===== src/rtl/unified_cache_request_arbiter_pkg.sv =====
// Shared definitions for the unified cache request arbiter: packet geometry,
// grant source codes, FSM state codes and the one-hot grant vector.
`timescale 1ns/1ps
package unified_cache_request_arbiter_pkg;

    localparam int unsigned UNIFIED_CACHE_PACKET_WIDTH_IN_BITS = 32;
    localparam int unsigned UNIFIED_CACHE_PACKET_VALID_POS     = 31;

    typedef enum logic [1:0] {
        GRANT_NONE   = 2'd0,
        GRANT_INST   = 2'd1,
        GRANT_DATA   = 2'd2,
        GRANT_REFILL = 2'd3
    } grant_src_e;

    typedef enum logic {
        STATE_IDLE = 1'b0,
        STATE_HOLD = 1'b1
    } arb_state_e;

    typedef struct packed {
        logic refill;
        logic data;
        logic inst;
    } src_vec_t;

endpackage


===== src/rtl/unified_cache_request_arbiter_rr_picker.sv =====
// Combinational winner selection: refill first unless forced to round-robin,
// then inst/data ordered by rr_ptr. Output is one-hot (or zero).
`timescale 1ns/1ps
module unified_cache_rr_picker
    import unified_cache_request_arbiter_pkg::*;
(
    input  logic     inst_eligible,
    input  logic     data_eligible,
    input  logic     refill_eligible,
    input  logic     rr_ptr,
    input  logic     force_rr,
    output src_vec_t grant_c
);

    always_comb begin
        grant_c = '0;
        if (refill_eligible && !(force_rr && (inst_eligible || data_eligible))) begin
            grant_c.refill = 1'b1;
        end else if (inst_eligible && (!data_eligible || !rr_ptr)) begin
            grant_c.inst = 1'b1;
        end else if (data_eligible) begin
            grant_c.data = 1'b1;
        end
    end

endmodule


===== src/rtl/unified_cache_request_arbiter.sv =====
// Arbitrates inst/data/refill packets onto the single main_ctrl request port.
// Optional refill starvation guard enabled by defining ANTI_STARVATION_EN.
`timescale 1ns/1ps
module unified_cache_request_arbiter
    import unified_cache_request_arbiter_pkg::*;
#(
    parameter int unsigned PACKET_WIDTH_IN_BITS = UNIFIED_CACHE_PACKET_WIDTH_IN_BITS
`ifdef ANTI_STARVATION_EN
    ,
    parameter int unsigned STARVE_LIMIT     = 4,
    parameter int unsigned STARVE_CNT_WIDTH = 3
`endif
)
(
    input  logic                            clk_in,
    input  logic                            reset_in,
    input  logic [PACKET_WIDTH_IN_BITS-1:0] inst_req_in,
    output logic                            ack_inst_out,
    input  logic [PACKET_WIDTH_IN_BITS-1:0] data_req_in,
    output logic                            ack_data_out,
    input  logic [PACKET_WIDTH_IN_BITS-1:0] refill_req_in,
    output logic                            ack_refill_out,
    output logic [PACKET_WIDTH_IN_BITS-1:0] request_out,
    input  logic                            ack_from_ctrl,
    output logic [1:0]                      grant_src_out
);

    localparam int unsigned VALID_POS = UNIFIED_CACHE_PACKET_VALID_POS;

    arb_state_e state;
    logic       rr_ptr;
    logic       force_rr_c;
    logic       load_c;
    logic       inst_eligible_c;
    logic       data_eligible_c;
    logic       refill_eligible_c;
    src_vec_t   grant_c;

    // A source whose ack is high this cycle still shows its stale, already-taken entry.
    assign inst_eligible_c   = inst_req_in[VALID_POS]   & ~ack_inst_out;
    assign data_eligible_c   = data_req_in[VALID_POS]   & ~ack_data_out;
    assign refill_eligible_c = refill_req_in[VALID_POS] & ~ack_refill_out;

    assign load_c = (state == STATE_IDLE) | ack_from_ctrl;

    unified_cache_rr_picker u_picker (
        .inst_eligible   (inst_eligible_c),
        .data_eligible   (data_eligible_c),
        .refill_eligible (refill_eligible_c),
        .rr_ptr          (rr_ptr),
        .force_rr        (force_rr_c),
        .grant_c         (grant_c)
    );

`ifdef ANTI_STARVATION_EN
    logic [STARVE_CNT_WIDTH-1:0] starve_cnt;

    assign force_rr_c = (starve_cnt == STARVE_CNT_WIDTH'(STARVE_LIMIT));

    // Counts refill wins over waiting inst/data; saturates at the limit.
    always_ff @(posedge clk_in or posedge reset_in) begin
        if (reset_in) begin
            starve_cnt <= '0;
        end else if (load_c) begin
            if (grant_c.inst || grant_c.data) begin
                starve_cnt <= '0;
            end else if (grant_c.refill && (inst_eligible_c || data_eligible_c) && !force_rr_c) begin
                starve_cnt <= starve_cnt + STARVE_CNT_WIDTH'(1);
            end
        end
    end
`else
    assign force_rr_c = 1'b0;
`endif

    // Request holding register, ack pulses and round-robin pointer.
    always_ff @(posedge clk_in or posedge reset_in) begin
        if (reset_in) begin
            state          <= STATE_IDLE;
            request_out    <= '0;
            grant_src_out  <= GRANT_NONE;
            ack_inst_out   <= 1'b0;
            ack_data_out   <= 1'b0;
            ack_refill_out <= 1'b0;
            rr_ptr         <= 1'b0;
        end else begin
            ack_inst_out   <= 1'b0;
            ack_data_out   <= 1'b0;
            ack_refill_out <= 1'b0;
            if (load_c) begin
                if (grant_c.refill) begin
                    request_out    <= refill_req_in;
                    grant_src_out  <= GRANT_REFILL;
                    ack_refill_out <= 1'b1;
                    state          <= STATE_HOLD;
                end else if (grant_c.inst) begin
                    request_out    <= inst_req_in;
                    grant_src_out  <= GRANT_INST;
                    ack_inst_out   <= 1'b1;
                    rr_ptr         <= 1'b1;
                    state          <= STATE_HOLD;
                end else if (grant_c.data) begin
                    request_out    <= data_req_in;
                    grant_src_out  <= GRANT_DATA;
                    ack_data_out   <= 1'b1;
                    rr_ptr         <= 1'b0;
                    state          <= STATE_HOLD;
                end else begin
                    request_out    <= '0;
                    grant_src_out  <= GRANT_NONE;
                    state          <= STATE_IDLE;
                end
            end
        end
    end

endmodule


===== config.mk =====
export PLATFORM = asap7
export DESIGN_NAME = unified_cache_request_arbiter
export DESIGN_NICKNAME = d
export VERILOG_FILES = /design/src/rtl/unified_cache_request_arbiter_pkg.sv /design/src/rtl/unified_cache_request_arbiter_rr_picker.sv /design/src/rtl/unified_cache_request_arbiter.sv
export SDC_FILE = /design/constraint.sdc
export NUM_CORES = 1
export LEC_CHECK = 0
export ABC_AREA = 1
export BUFFER_PORTS_ARGS = -buffer_cell BUFx2_ASAP7_75t_R
export CAP_MARGIN = 25
export CORE_AREA = 2 2 12.1 12.3
export CORNER = TC
export CTS_CLUSTER_DIAMETER = 20
export DETAILED_ROUTE_END_ITERATION = 7
export DIE_AREA = 0 0 14.1 14.3
export GPL_TIMING_DRIVEN = 0
export PLACE_DENSITY = 0.66
export SLEW_MARGIN = 20
export SYNTH_ARGS = -nofsm -noshare
export SYNTH_HDL_FRONTEND = slang
export SYNTH_SLANG_ARGS = --single-unit

===== constraint.sdc =====
# times in ps, capacitances in fF
create_clock -name clk_in -period 240 [get_ports clk_in]
set_input_delay 36 -clock clk_in [delete_from_list [all_inputs] [get_ports clk_in]]
set_output_delay 36 -clock clk_in [all_outputs]
set_load 2 [all_outputs]

Yosys cells after proc, flatten, opt, wreduce, memory -nomap -nowiden
Index checks and enable logic that the tools add are counted.
{"block": "word_totals", "output_inout_bits": 37, "reg_bits": 39, "input_bits": 99}
{"block": "classes", "reduce_logical": 6, "mux": 24, "bitwise": 9}
{"op": "$mux W32", "n": 3}
{"op": "$mux W1", "n": 17}
{"op": "$mux W2", "n": 4}
{"op": "$not A1 Y1", "n": 5}
{"op": "$and A1 B1 Y1", "n": 3}
{"op": "$reduce_and A3 Y1", "n": 1}
{"op": "$logic_not A1 Y1", "n": 2}
{"op": "$reduce_bool A2 Y1", "n": 1}
{"op": "$logic_and A1 B1 Y1", "n": 1}
{"op": "$logic_or A1 B1 Y1", "n": 1}
{"op": "$or A1 B1 Y1", "n": 1}

Logic depth before layout (Yosys ltp)
Gate-level depths: netlist of the first run.
{"block": "logic_depth", "depth_word": 11, "ltp_mapped": 8, "depth_no_buf": 6}

Modules after synthesis
From an unflattened synthesis of the first run, not the netlist that was laid out.
{"block": "hier_totals", "cells_unflattened": 356, "area_unflattened_um2": 45.854}
{"module": "unified_cache_request_arbiter", "n_inst": 1, "area_each_um2": 44.994, "cells_per_inst": 347}
{"module": "unified_cache_rr_picker", "n_inst": 1, "area_each_um2": 0.860, "cells_per_inst": 9}

Least setup slack after synthesis of the first run
No wires, ideal clock.
{"block": "synth_timing", "kind": "reg2reg", "start": "register ack_data_out", "end": "register request_out[11]", "arrival_time_ps": 189.7, "setup_ps": 22.9, "path_buffers": 1, "synth_period_minus_slack_ps": 212.5, "slack_ps": 27.5, "path_stages_with_launch": 7, "path_cell_list": "DFFASRHQNx1 -> NAND2x1 -> OAI21x1 -> NOR2x2 -> BUFx3 -> NAND3x1 -> NAND2x1"}
{"block": "synth_between", "elab_chain_len": 10, "elab_cells_between_ends": 12, "classes_between": "mux: 7; bitwise: 2; reduce/logical: 3"}
{"item": "from (decl)", "line_no": "unified_cache_request_arbiter.sv:20", "rtl": "output logic ack_data_out,"}
{"item": "from (signal assigned)", "line_no": "unified_cache_request_arbiter.sv:83", "rtl": "ack_data_out <= 1'b0;"}
{"item": "from (signal assigned)", "line_no": "unified_cache_request_arbiter.sv:88", "rtl": "ack_data_out <= 1'b0;"}
{"item": "from (signal assigned)", "line_no": "unified_cache_request_arbiter.sv:105", "rtl": "ack_data_out <= 1'b1;"}
{"item": "$not A1 Y1 *", "line_no": "unified_cache_request_arbiter.sv:41", "rtl": "assign data_eligible_c = data_req_in[VALID_POS] & ~ack_data_out;"}
{"item": "$and A1 B1 Y1 *", "line_no": "unified_cache_request_arbiter.sv:41"}
{"item": "$logic_not A1 Y1", "line_no": "unified_cache_request_arbiter_rr_picker.sv:19", "rtl": "end else if (inst_eligible && (!data_eligible || !rr_ptr)) begin"}
{"item": "$logic_or A1 B1 Y1", "line_no": "unified_cache_request_arbiter_rr_picker.sv:19"}
{"item": "$logic_and A1 B1 Y1", "line_no": "unified_cache_request_arbiter_rr_picker.sv:19"}
{"item": "$mux W1", "line_no": "unified_cache_request_arbiter_rr_picker.sv:19"}
{"item": "$mux W2 *", "line_no": "unified_cache_request_arbiter_rr_picker.sv:17", "rtl": "if (refill_eligible && !(force_rr && (inst_eligible || data_eligible))) begin"}
{"item": "$mux W32", "line_no": "unified_cache_request_arbiter.sv:102", "rtl": "end else if (grant_c.data) begin"}
{"item": "$mux W32 *", "line_no": "unified_cache_request_arbiter.sv:96", "rtl": "end else if (grant_c.inst) begin"}
{"item": "$mux W32 *", "line_no": "unified_cache_request_arbiter.sv:91", "rtl": "if (grant_c.refill) begin"}
{"item": "to (signal assigned)", "line_no": "unified_cache_request_arbiter.sv:92", "rtl": "request_out <= refill_req_in;"}
{"item": "to (signal assigned)", "line_no": "unified_cache_request_arbiter.sv:97", "rtl": "request_out <= inst_req_in;"}
{"item": "to (signal assigned)", "line_no": "unified_cache_request_arbiter.sv:103", "rtl": "request_out <= data_req_in;"}
{"item": "to (decl)", "line_no": "unified_cache_request_arbiter.sv:23", "rtl": "output logic [PACKET_WIDTH_IN_BITS-1:0] request_out,"}
Every way passes the cells marked *; elsewhere a longest branch is shown, timed or not.
A chain may end at the register's enable or synchronous reset.

Worst setup path in the final report of the first run
Ends and elaborated chain as after synthesis.

==> impl_metrics.yaml, run 1 <==
yosys:
  synth.ff_latch_count: 38
  synth_commonest_cells: "70 x AOI21x1, 51 x INVx1, 38 x DFFASRHQNx1"
  synth.avg_cell_area_um2: 0.129
  yosysSeqAreaShare_pct: 38.1
  yosysWarningCount: 1
  synth_area_leaders: "DFFASRHQNx1 38%, AOI21x1 22%, AND2x2 7.9%"
  yosys.area.top_type_share_pct: 38.1
  synth-main-ff-cell: "DFFASRHQNx1"
  postSynth.asyncResetShare_pct: 100
  ys_types: 21
  post-synth-top-area-cell: "DFFASRHQNx1"
  synthesis.area_um2: 37.8
  synth_cells: 293
  yosysMostFrequentCell: "AOI21x1"
route:
  drt_iter0_markers: 54
  antenna_left: 0
  m4WireLength_um: 165
  vias: 3420
  dr.pass1.iters: 3
  wl_m3_um: 497
  vias_per_cell: 5.64
  post_drt_wl_per_cell_um: 1.93
  totalWireLength_um: 1170
  routedLengthm2_um: 423
  drc: 0
clocking:
  htreeDepth: 2
  root_buffer: "BUFx2"
  tritoncts: "built"
  clk_latency_ps: 53
  cts_buffers: 5
  cts_buffer_depth: 2
  clock-sinks: 38
  clk_pin_slew_ps: 35
timing:
  maxSlewViolCount: 0
  rsz0062_at_grt: "yes"
  slew_headroom_pct: 74.3
  fin_crit_ps: 233
  setup_slack_ps: 6.90
  clock_skew_ps: 4.44
  worst_pin_slew_ps: 82.1
  setup_viol: 0
  timing.hold.ws_ps: 8.19
  max_freq_ghz: 4.29
  finalHoldViolCount: 0
  period_share_pct: 97.1
placement:
  gp_congestion: 0.541
  post-place-ws_ps: 8.36
  dp.cells: 540
  io_buffers: 135
  dpl.hpwl_um: 927
power:
  swShare_pct: 37.3
  cellInternalPower_uw: 379
  p_leak_nw: 40.5
  combPwrFrac_pct: 45.5
  switchingPower_uw: 226
  max-vdd-ir-drop_mv: 3.55
  p_total_uw: 605
  seqPwrFrac_pct: 35.0
  clockPowerShare_pct: 19.4
  power_density_mw_per_mm2: 10600
worst_setup_path:
  criticalPathCategory: "reg2reg"
  crit_fanout: 10
  cp.required_ps: 276
  crit_start: "ack_data_out$_DFF_PP0_"
  endpoint_kind: "register"
  critPathLaunchType: "register"
  worstPathArrival_ps: 270
  reg2reg_from: "ack_data_out$_DFF_PP0_"
finish:
  final_nets: 630
  synthToLayoutAreaGrowth_pct: 50.8
  utilization_pct: 56.8
  drive_gt1_share_pct: 49.4
  diodes: 0
  layoutNonFillerInstCount: 606
floorplanning:
  rows: 37
  initial_utilization_pct: 37.7
  dieArea_um2: 202
  die_h_um: 14.3
  fp.coreArea_um2: 100
  ios: 136
  die_w_um: 14.1
worst_hold_path:
  hp-class: "in2async"
grt:
  grt_pass1_wl_um: 1760
  overflow: 0
  grtUsageTotal_pct: 6.82
  grt_pass1_vias: 3225
  grt_max_degree: 24
job:
  max_cap_viol_count: 0
status:
  status: "finished clean"
## critical path, stage by stage, from the launching register on
cell	delay (ps)
DFFASRHQNx1	77
NAND2x1	23
OAI21x1	19
NOR2x2	25
BUFx4f	36
NAND3x1	16
NAND2x1	15
## per-layer routing
metal  up-vias  global-route usage, %  part of all wire (%)
M1        1359                      -                     -
M2        1762                   14.3                    36
M3         237                   12.1                    43
M4          62                   4.37                    14
M5           0                   2.93                   6.9
M6           0                      0                     0
M7           -                      0                     0
## final timing paths
check,end,slack (ps),depth (start not counted)
max in group asynchronous,request_out[26]$_DFFE_PP0P_,160,4
worst min register to register,grant_src_out[1]$_DFFE_PP0P_,58,1
worst max register to register,request_out[11]$_DFFE_PP0P_,7,6
min in group clk_in,request_out[4]$_DFFE_PP0P_,10,5
worst max-delay path,request_out[11]$_DFFE_PP0P_,7,6
worst min-delay path,request_out[0]$_DFFE_PP0P_,8,3
## through the flow
stage          cell area [um2]  TNS, ps
2_1_floorplan             39.4        0
3_3_place_gp              51.4        0
3_5_place_dp              51.8        0
4_1_cts                   56.6        0
5_1_grt                   57.0    -1.12
6_report                  57.0        0
## placed cells by master, fill, tap and decap left out, types with 4 or more instances in the layout
master	n
BUFx6f	4
BUFx2	200
AND3x1	15
OAI21x1	10
NAND2x1	29
TIEHIx1	38
NAND3x1	8
AOI21x1	70
AO21x1	9
BUFx4f	5
AND2x2	34
DFFASRHQNx1	38
INVx1	49
BUFx3	8
## state kept, by name, summed over array words and instances (netlist names)
signal and cells:
request_out 31, ack_inst_out 1, rr_ptr 1, grant_src_out 2, ack_data_out 1, ack_refill_out 1, state 1
## what timing repair did
action,4_1_cts,5_1_grt
setup buffers,1,1
endpoints found under the setup margin,1,15
gates resized for setup,2,7
hold buffers,53,3
hold endpoints to repair,44,3
## power groups by stage
| stage | Clock (mW) | Sequential, mW | Combinational (mW) |
|---|---|---|---|
| floorplan | 0 | 0.216 | 0.173 |
| global placement | 0 | 0.217 | 0.256 |
| detailed placement | 0 | 0.218 | 0.259 |
| CTS | 0.121 | 0.212 | 0.276 |
| global route | 0.126 | 0.214 | 0.291 |
| finish | 0.118 | 0.212 | 0.276 |
## cell type report
cell class | count | area [um2]
well taps | 74 | 2.16
plain buffers | 19 | 2.00
clock buffers | 8 | 0.816
inverters | 52 | 2.33
tie cells | 38 | 1.66
multi-input cells | 183 | 19.2
fillers | 562 | 43.3
flip-flops and latches | 38 | 14.4
repair buffers | 194 | 14.4
## cells by family after synthesis
group / Yosys count / synth area share (%)
AOI/OAI and AO/OA: 91 / 27.4
buffers and inverters: 71 / 10.9
DFF: 38 / 38.1
other: 1 / 0.116
and+or+nand+nor: 92 / 23.4
Note: power is estimated with default switching activity, not from simulation.
==> inputs of run 2 (changes only) <==
Settings changed: PLACE_DENSITY 0.66 to 0.69.
Clock period 240 ps to 193 ps, I/O delays scaled along.
==> run 2 against run 1 <==
Compared with the run above: the run now ends with setup timing unresolved; worst setup slack got worse by 38 ps; global-route usage increased by 0.50 points; wire length increased by 4.9%; critical endpoint is now request_out[6]$_DFFE_PP0P_; largest cell class unchanged.
==> impl_metrics.yaml, run 2 (synthesized netlist as in run 1, its figures left out) <==
status:
  status: "finished with violations"
  violations: "setup timing"
floorplanning:
  die_w_um: 14.1
  dieArea_um2: 202
  rows: 37
  die_h_um: 14.3
  fp.coreArea_um2: 100
  initial_utilization_pct: 37.7
  ios: 136
grt:
  overflow: 0
  grt_pass1_vias: 3495
  grt_pass1_wl_um: 1890
  grtUsageTotal_pct: 7.32
  grt_max_degree: 23
placement:
  place_area_um2: 52.1
  io_buffers: 135
  gp_congestion: 0.521
  dpl.hpwl_um: 943
  dp.cells: 540
timing:
  period_share_pct: 116
  finalHoldViolCount: 0
  clock_skew_ps: 4.86
  maxSlewViolCount: 0
  setup_slack_ps: -31.6
  setup_viol: 39
  rsz0062_at_grt: "yes"
  slew_headroom_pct: 66.8
  fin_crit_ps: 225
  timing.hold.ws_ps: 4.27
  worst_pin_slew_ps: 106
  max_freq_ghz: 4.45
route:
  totalWireLength_um: 1230
  vias_per_cell: 5.71
  dr.pass1.iters: 3
  vias: 3551
  m4WireLength_um: 179
  routedLengthm2_um: 418
  drt_iter0_markers: 40
  antenna_left: 0
  wl_m3_um: 544
  drc: 0
  post_drt_wl_per_cell_um: 1.97
finish:
  reg_top3: "request_out: 31 flops, grant_src_out: 2 flops"
  fin_area_um2: 59.8
  largest_register_ffs: 31
  synthToLayoutAreaGrowth_pct: 58.1
  final_nets: 647
  final_cell_mix: "195 x BUFx2, 70 x AOI21x1, 46 x INVx1, 38 x DFFASRHQNx1, 38 x TIEHIx1"
  regMostFlops: "request_out"
  layout_commonest_cell: "BUFx2"
  drive_gt1_share_pct: 51.8
  n_fill_cell: 571
  layoutNonFillerInstCount: 622
  utilization_pct: 59.6
  diodes: 0
power:
  cellInternalPower_uw: 467
  max-vdd-ir-drop_mv: 3.98
  p_leak_nw: 45.5
  switchingPower_uw: 286
  swShare_pct: 38.0
  power_density_mw_per_mm2: 12600
  seqPwrFrac_pct: 35.0
  clockPowerShare_pct: 14.3
  combPwrFrac_pct: 50.7
clocking:
  clk_latency_ps: 53
  tritoncts: "built"
  htreeDepth: 2
  clock-sinks: 38
  clk_pin_slew_ps: 33
  cts_buffer_depth: 2
  cts_buffers: 5
  root_buffer: "BUFx2"
worst_hold_path:
  hp-class: "in2reg"
  min_path_cells: 5
worst_setup_path:
  endpoint_kind: "register"
  cp.required_ps: 228
  rr_worst_depth: 8
  worstPathArrival_ps: 259
  path_common_cell: "BUFx6f"
  crit_buf_inv: 3
  criticalPathCategory: "reg2reg"
  slowest_stage: "DFFASRHQNx1"
  path_depth: 8
  crit_fanout: 5
  critPathLaunchType: "register"
  crit_chain: "BUFx6f -> NAND2x2 -> NAND2x2 -> NOR2x2 -> BUFx6f -> BUFx6f -> AOI21x1 -> AOI21x1"
  max_stage_delay_ps: 65
  critical-path-top-delay-family: "buffers and inverters"
job:
  max_cap_viol_count: 0
run 2: power by group through the flow:
| stage | Clock, mW | Sequential (mW) | Combinational, mW |
|---|---|---|---|
| 6_report | 0.108 | 0.264 | 0.382 |
| 3_3_place_gp | 0 | 0.270 | 0.324 |
| 3_5_place_dp | 0 | 0.271 | 0.328 |
| 2_1_floorplan | 0 | 0.268 | 0.221 |
| 5_1_grt | 0.117 | 0.266 | 0.402 |
| 4_1_cts | 0.110 | 0.264 | 0.373 |
run 2: what timing repair did:
| action | 4_1_cts | 5_1_grt |
|---|---|---|
| hold buffers | 56 | 0 |
| pin swaps | 2 | 3 |
| endpoints found under the hold margin | 53 | 0 |
| setup endpoints to repair | 40 | 46 |
| setup buffers | 8 | 6 |
| gates cloned | 6 | 0 |
| gates resized for setup | 34 | 5 |
run 2: stage by stage:
stage | total power [mW] | setup WS (ps) | setup TNS, ps
6_report | 0.753 | -31.6 | -1011
5_1_grt | 0.785 | -40.8 | -1375
4_1_cts | 0.747 | -30.8 | -1012
3_5_place_dp | 0.599 | -33.8 | -1005
3_3_place_gp | 0.594 | -32.0 | -948
2_1_floorplan | 0.489 | -12.8 | -382
run 2: final cells by class:
type                            count  area, um2  area share, %
Buffer                             18       2.71           4.54
Clock buffer                        7      0.510          0.854
Inverter                           52       2.41           4.02
Multi-Input combinational cell    184       19.6           32.7
Sequential cell                    38       14.4           24.1
Tap cell                           74       2.16           3.61
Tie cell                           38       1.66           2.78
Timing Repair Buffer              211       16.4           27.4
run 2: tightest hold or removal path, stage by stage:
cell	delay, ps
BUFx2	15
INVx1	8
OAI21x1	9
AOI21x1	8
NAND2x1	7
run 2: final timing paths:
check	start	endpoint	slack [ps]
worst min register to register	rr_ptr$_DFFE_PP0P_	rr_ptr$_DFFE_PP0P_	63
min in group asynchronous	reset_in	request_out[0]$_DFFE_PP0P_	8
worst max register to register	ack_refill_out$_DFF_PP0_	request_out[6]$_DFFE_PP0P_	-32
worst min-delay path	refill_req_in[27]	request_out[27]$_DFFE_PP0P_	4
worst max-delay path	ack_refill_out$_DFF_PP0_	request_out[6]$_DFFE_PP0P_	-32
max in group asynchronous	reset_in	request_out[21]$_DFFE_PP0P_	102
run 2: metal layers:
layer  part of all wire, %  global-route usage, %
M2                      34                   14.8
M3                      44                   13.7
M4                      15                   4.43
M5                     6.6                   3.14
M6                       0                      0
M7                       0                      0
==> inputs of run 3 (changes only) <==
Settings changed: BUFFER_PORTS_ARGS -buffer_cell BUFx2_ASAP7_75t_R to -buffer_cell BUFx4_ASAP7_75t_R.
==> run 3 against run 2 <==
Compared with the run above: the flow still finishes with violations (setup timing); via count up 3.4%; wire length up 3.3%; final area up 8.2%; global-route usage up 0.092 points; non-clock buffer count up 6; combinational power up 16%; critical path type unchanged.
==> impl_metrics.yaml, run 3 (synthesized netlist as in run 1, its figures left out) <==
route:
  post_drt_wl_per_cell_um: 2.01
  vias: 3670
  antenna_left: 0
  drt_iter0_markers: 64
  drc: 0
  totalWireLength_um: 1270
  dr.pass1.iters: 4
  vias_per_cell: 5.83
floorplanning:
  ios: 136
  rows: 37
  fp.coreArea_um2: 100
  die_w_um: 14.1
  die_h_um: 14.3
  initial_utilization_pct: 37.7
  dieArea_um2: 202
finish:
  final_cell_mix: "99 x BUFx4, 70 x AOI21x1, 65 x BUFx2, 45 x INVx1"
  n_fill_cell: 573
  reg_top3: "request_out: 31 flops, grant_src_out: 2 flops"
  final_nets: 654
  synthToLayoutAreaGrowth_pct: 71.0
  multiInputGateArea_um2: 19.8
  regArea_um2: 14.4
  largest_register_ffs: 31
  layout_commonest_cell: "BUFx4"
  drive_gt1_share_pct: 52.8
  regMostFlops: "request_out"
  diodes: 0
power:
  power_density_mw_per_mm2: 12600
  clockPowerShare_pct: 13.5
  max-vdd-ir-drop_mv: 4.61
  p_leak_nw: 53.2
  switchingPower_uw: 300
  swShare_pct: 36.7
  cellInternalPower_uw: 516
  combPwrFrac_pct: 54.1
  seqPwrFrac_pct: 32.4
timing:
  finalHoldViolCount: 0
  slew_headroom_pct: 68.0
  worst_pin_slew_ps: 103
  rsz0062_at_grt: "yes"
  final.setup.tns_ps: -957
  max_freq_ghz: 4.50
  fin_crit_ps: 222
  period_share_pct: 115
  setup_viol: 39
  maxSlewViolCount: 0
  setup_slack_ps: -29.0
  clock_skew_ps: 4.59
worst_setup_path:
  critical-path-top-delay-family: "buffers and inverters"
  slowest_stage: "DFFASRHQNx1"
  crit_fanout: 10
  crit_buf_inv: 3
  max_stage_delay_ps: 65
  criticalPathCategory: "reg2reg"
  critPathLaunchType: "register"
  cp.required_ps: 229
  worstPathArrival_ps: 258
  endpoint_kind: "register"
  crit_chain: "BUFx6f -> NAND2x2 -> INVx3 -> NOR2x2 -> BUFx6f -> AOI21x1 -> AOI21x1"
clocking:
  htreeDepth: 2
  cts_buffers: 5
  clock-sinks: 38
  tritoncts: "built"
  clk_latency_ps: 53
  clk_pin_slew_ps: 34
  root_buffer: "BUFx2"
  cts_buffer_depth: 2
placement:
  io_buffers: 135
  gp_congestion: 0.522
  post-place-ws_ps: -36.0
  dpl.hpwl_um: 951
job:
  max_cap_viol_count: 0
grt:
  grt_pass1_wl_um: 1900
  overflow: 0
  grtUsageTotal_pct: 7.41
  grt_max_degree: 21
  grt_pass1_vias: 3500
status:
  violations: "setup timing"
  status: "finished with violations"
worst_hold_path:
  hp-class: "in2reg"
==> run 3: cell count changes in the layout (fill, tap and decap cells not counted), sizes merged <==
cell	delta
BUF	+6
NOR2	+1
==> run 3: worst reg2reg max path, stage delays in order, from the launching register on <==
cell,delay [ps]
DFFASRHQNx1,65
BUFx6f,25
NAND2x2,17
INVx3,14
NOR2x2,22
BUFx6f,31
AOI21x1,16
AOI21x1,13
==> run 3: area by class of cell <==
class | instances | share of cell area (%)
buffer | 18 | 3.88
multi-input combinational | 185 | 30.5
inverter | 52 | 3.76
tie | 38 | 2.57
timing repair buffer | 217 | 32.8
sequential | 38 | 22.3
clock buffer | 7 | 0.789
tap | 74 | 3.34
==> run 3: final timing paths <==
check / depth (start not counted) / end / start / slack [ps]
worst max-delay path: 7 / request_out[0]$_DFFE_PP0P_ / ack_refill_out$_DFF_PP0_ / -29
worst min-delay path: 5 / request_out[21]$_DFFE_PP0P_ / refill_req_in[21] / 10
worst max register to register: 7 / request_out[0]$_DFFE_PP0P_ / ack_refill_out$_DFF_PP0_ / -29
worst min register to register: 1 / rr_ptr$_DFFE_PP0P_ / rr_ptr$_DFFE_PP0P_ / 62
max in group asynchronous: 4 / ack_data_out$_DFF_PP0_ / reset_in / 109
min in group asynchronous: 3 / request_out[22]$_DFFE_PP0P_ / reset_in / 14
==> run 3: what timing repair did <==
action / CTS / global route
setup buffers: 7 / 14
cloned: 6 / 0
pin swaps: 20 / 4
hold buffers: 56 / 0
setup endpoints to repair: 43 / 73
gates resized for setup: 35 / 37
endpoints found under the hold margin: 51 / 0
==> run 3: through the flow <==
step / cells / instance area, um2 / utilization [%] / power [mW] / hold WS, ps
2_1_floorplan: 330 / 39.9 / - / 0.489 / 36.1
3_3_place_gp: 539 / 55.8 / 55.6 / 0.638 / 58.5
3_5_place_dp: 540 / 56.1 / 55.9 / 0.642 / 58.4
4_1_cts: 615 / 62.8 / 62.6 / 0.792 / 8.75
5_1_grt: 629 / 64.7 / 64.5 / 0.850 / 5.72
6_report: 629 / 64.7 / 64.5 / 0.816 / 10.2
==> run 3: metal layers <==
layer / global-route usage (%) / wire, um
M7: 0 / 0
M6: 0 / 0
M5: 3.48 / 87
M4: 4.55 / 184
M3: 13.5 / 550
M2: 15.2 / 441
==> run 3: power groups by stage <==
stage                     combinational, mW  sequential (mW)  clock, mW
after floorplan                       0.221            0.268          0
after CTS                             0.415            0.264      0.113
after global placement                0.368            0.270          0
final                                 0.442            0.264      0.110
after detailed placement              0.372            0.271          0
after global routing                  0.463            0.266      0.121
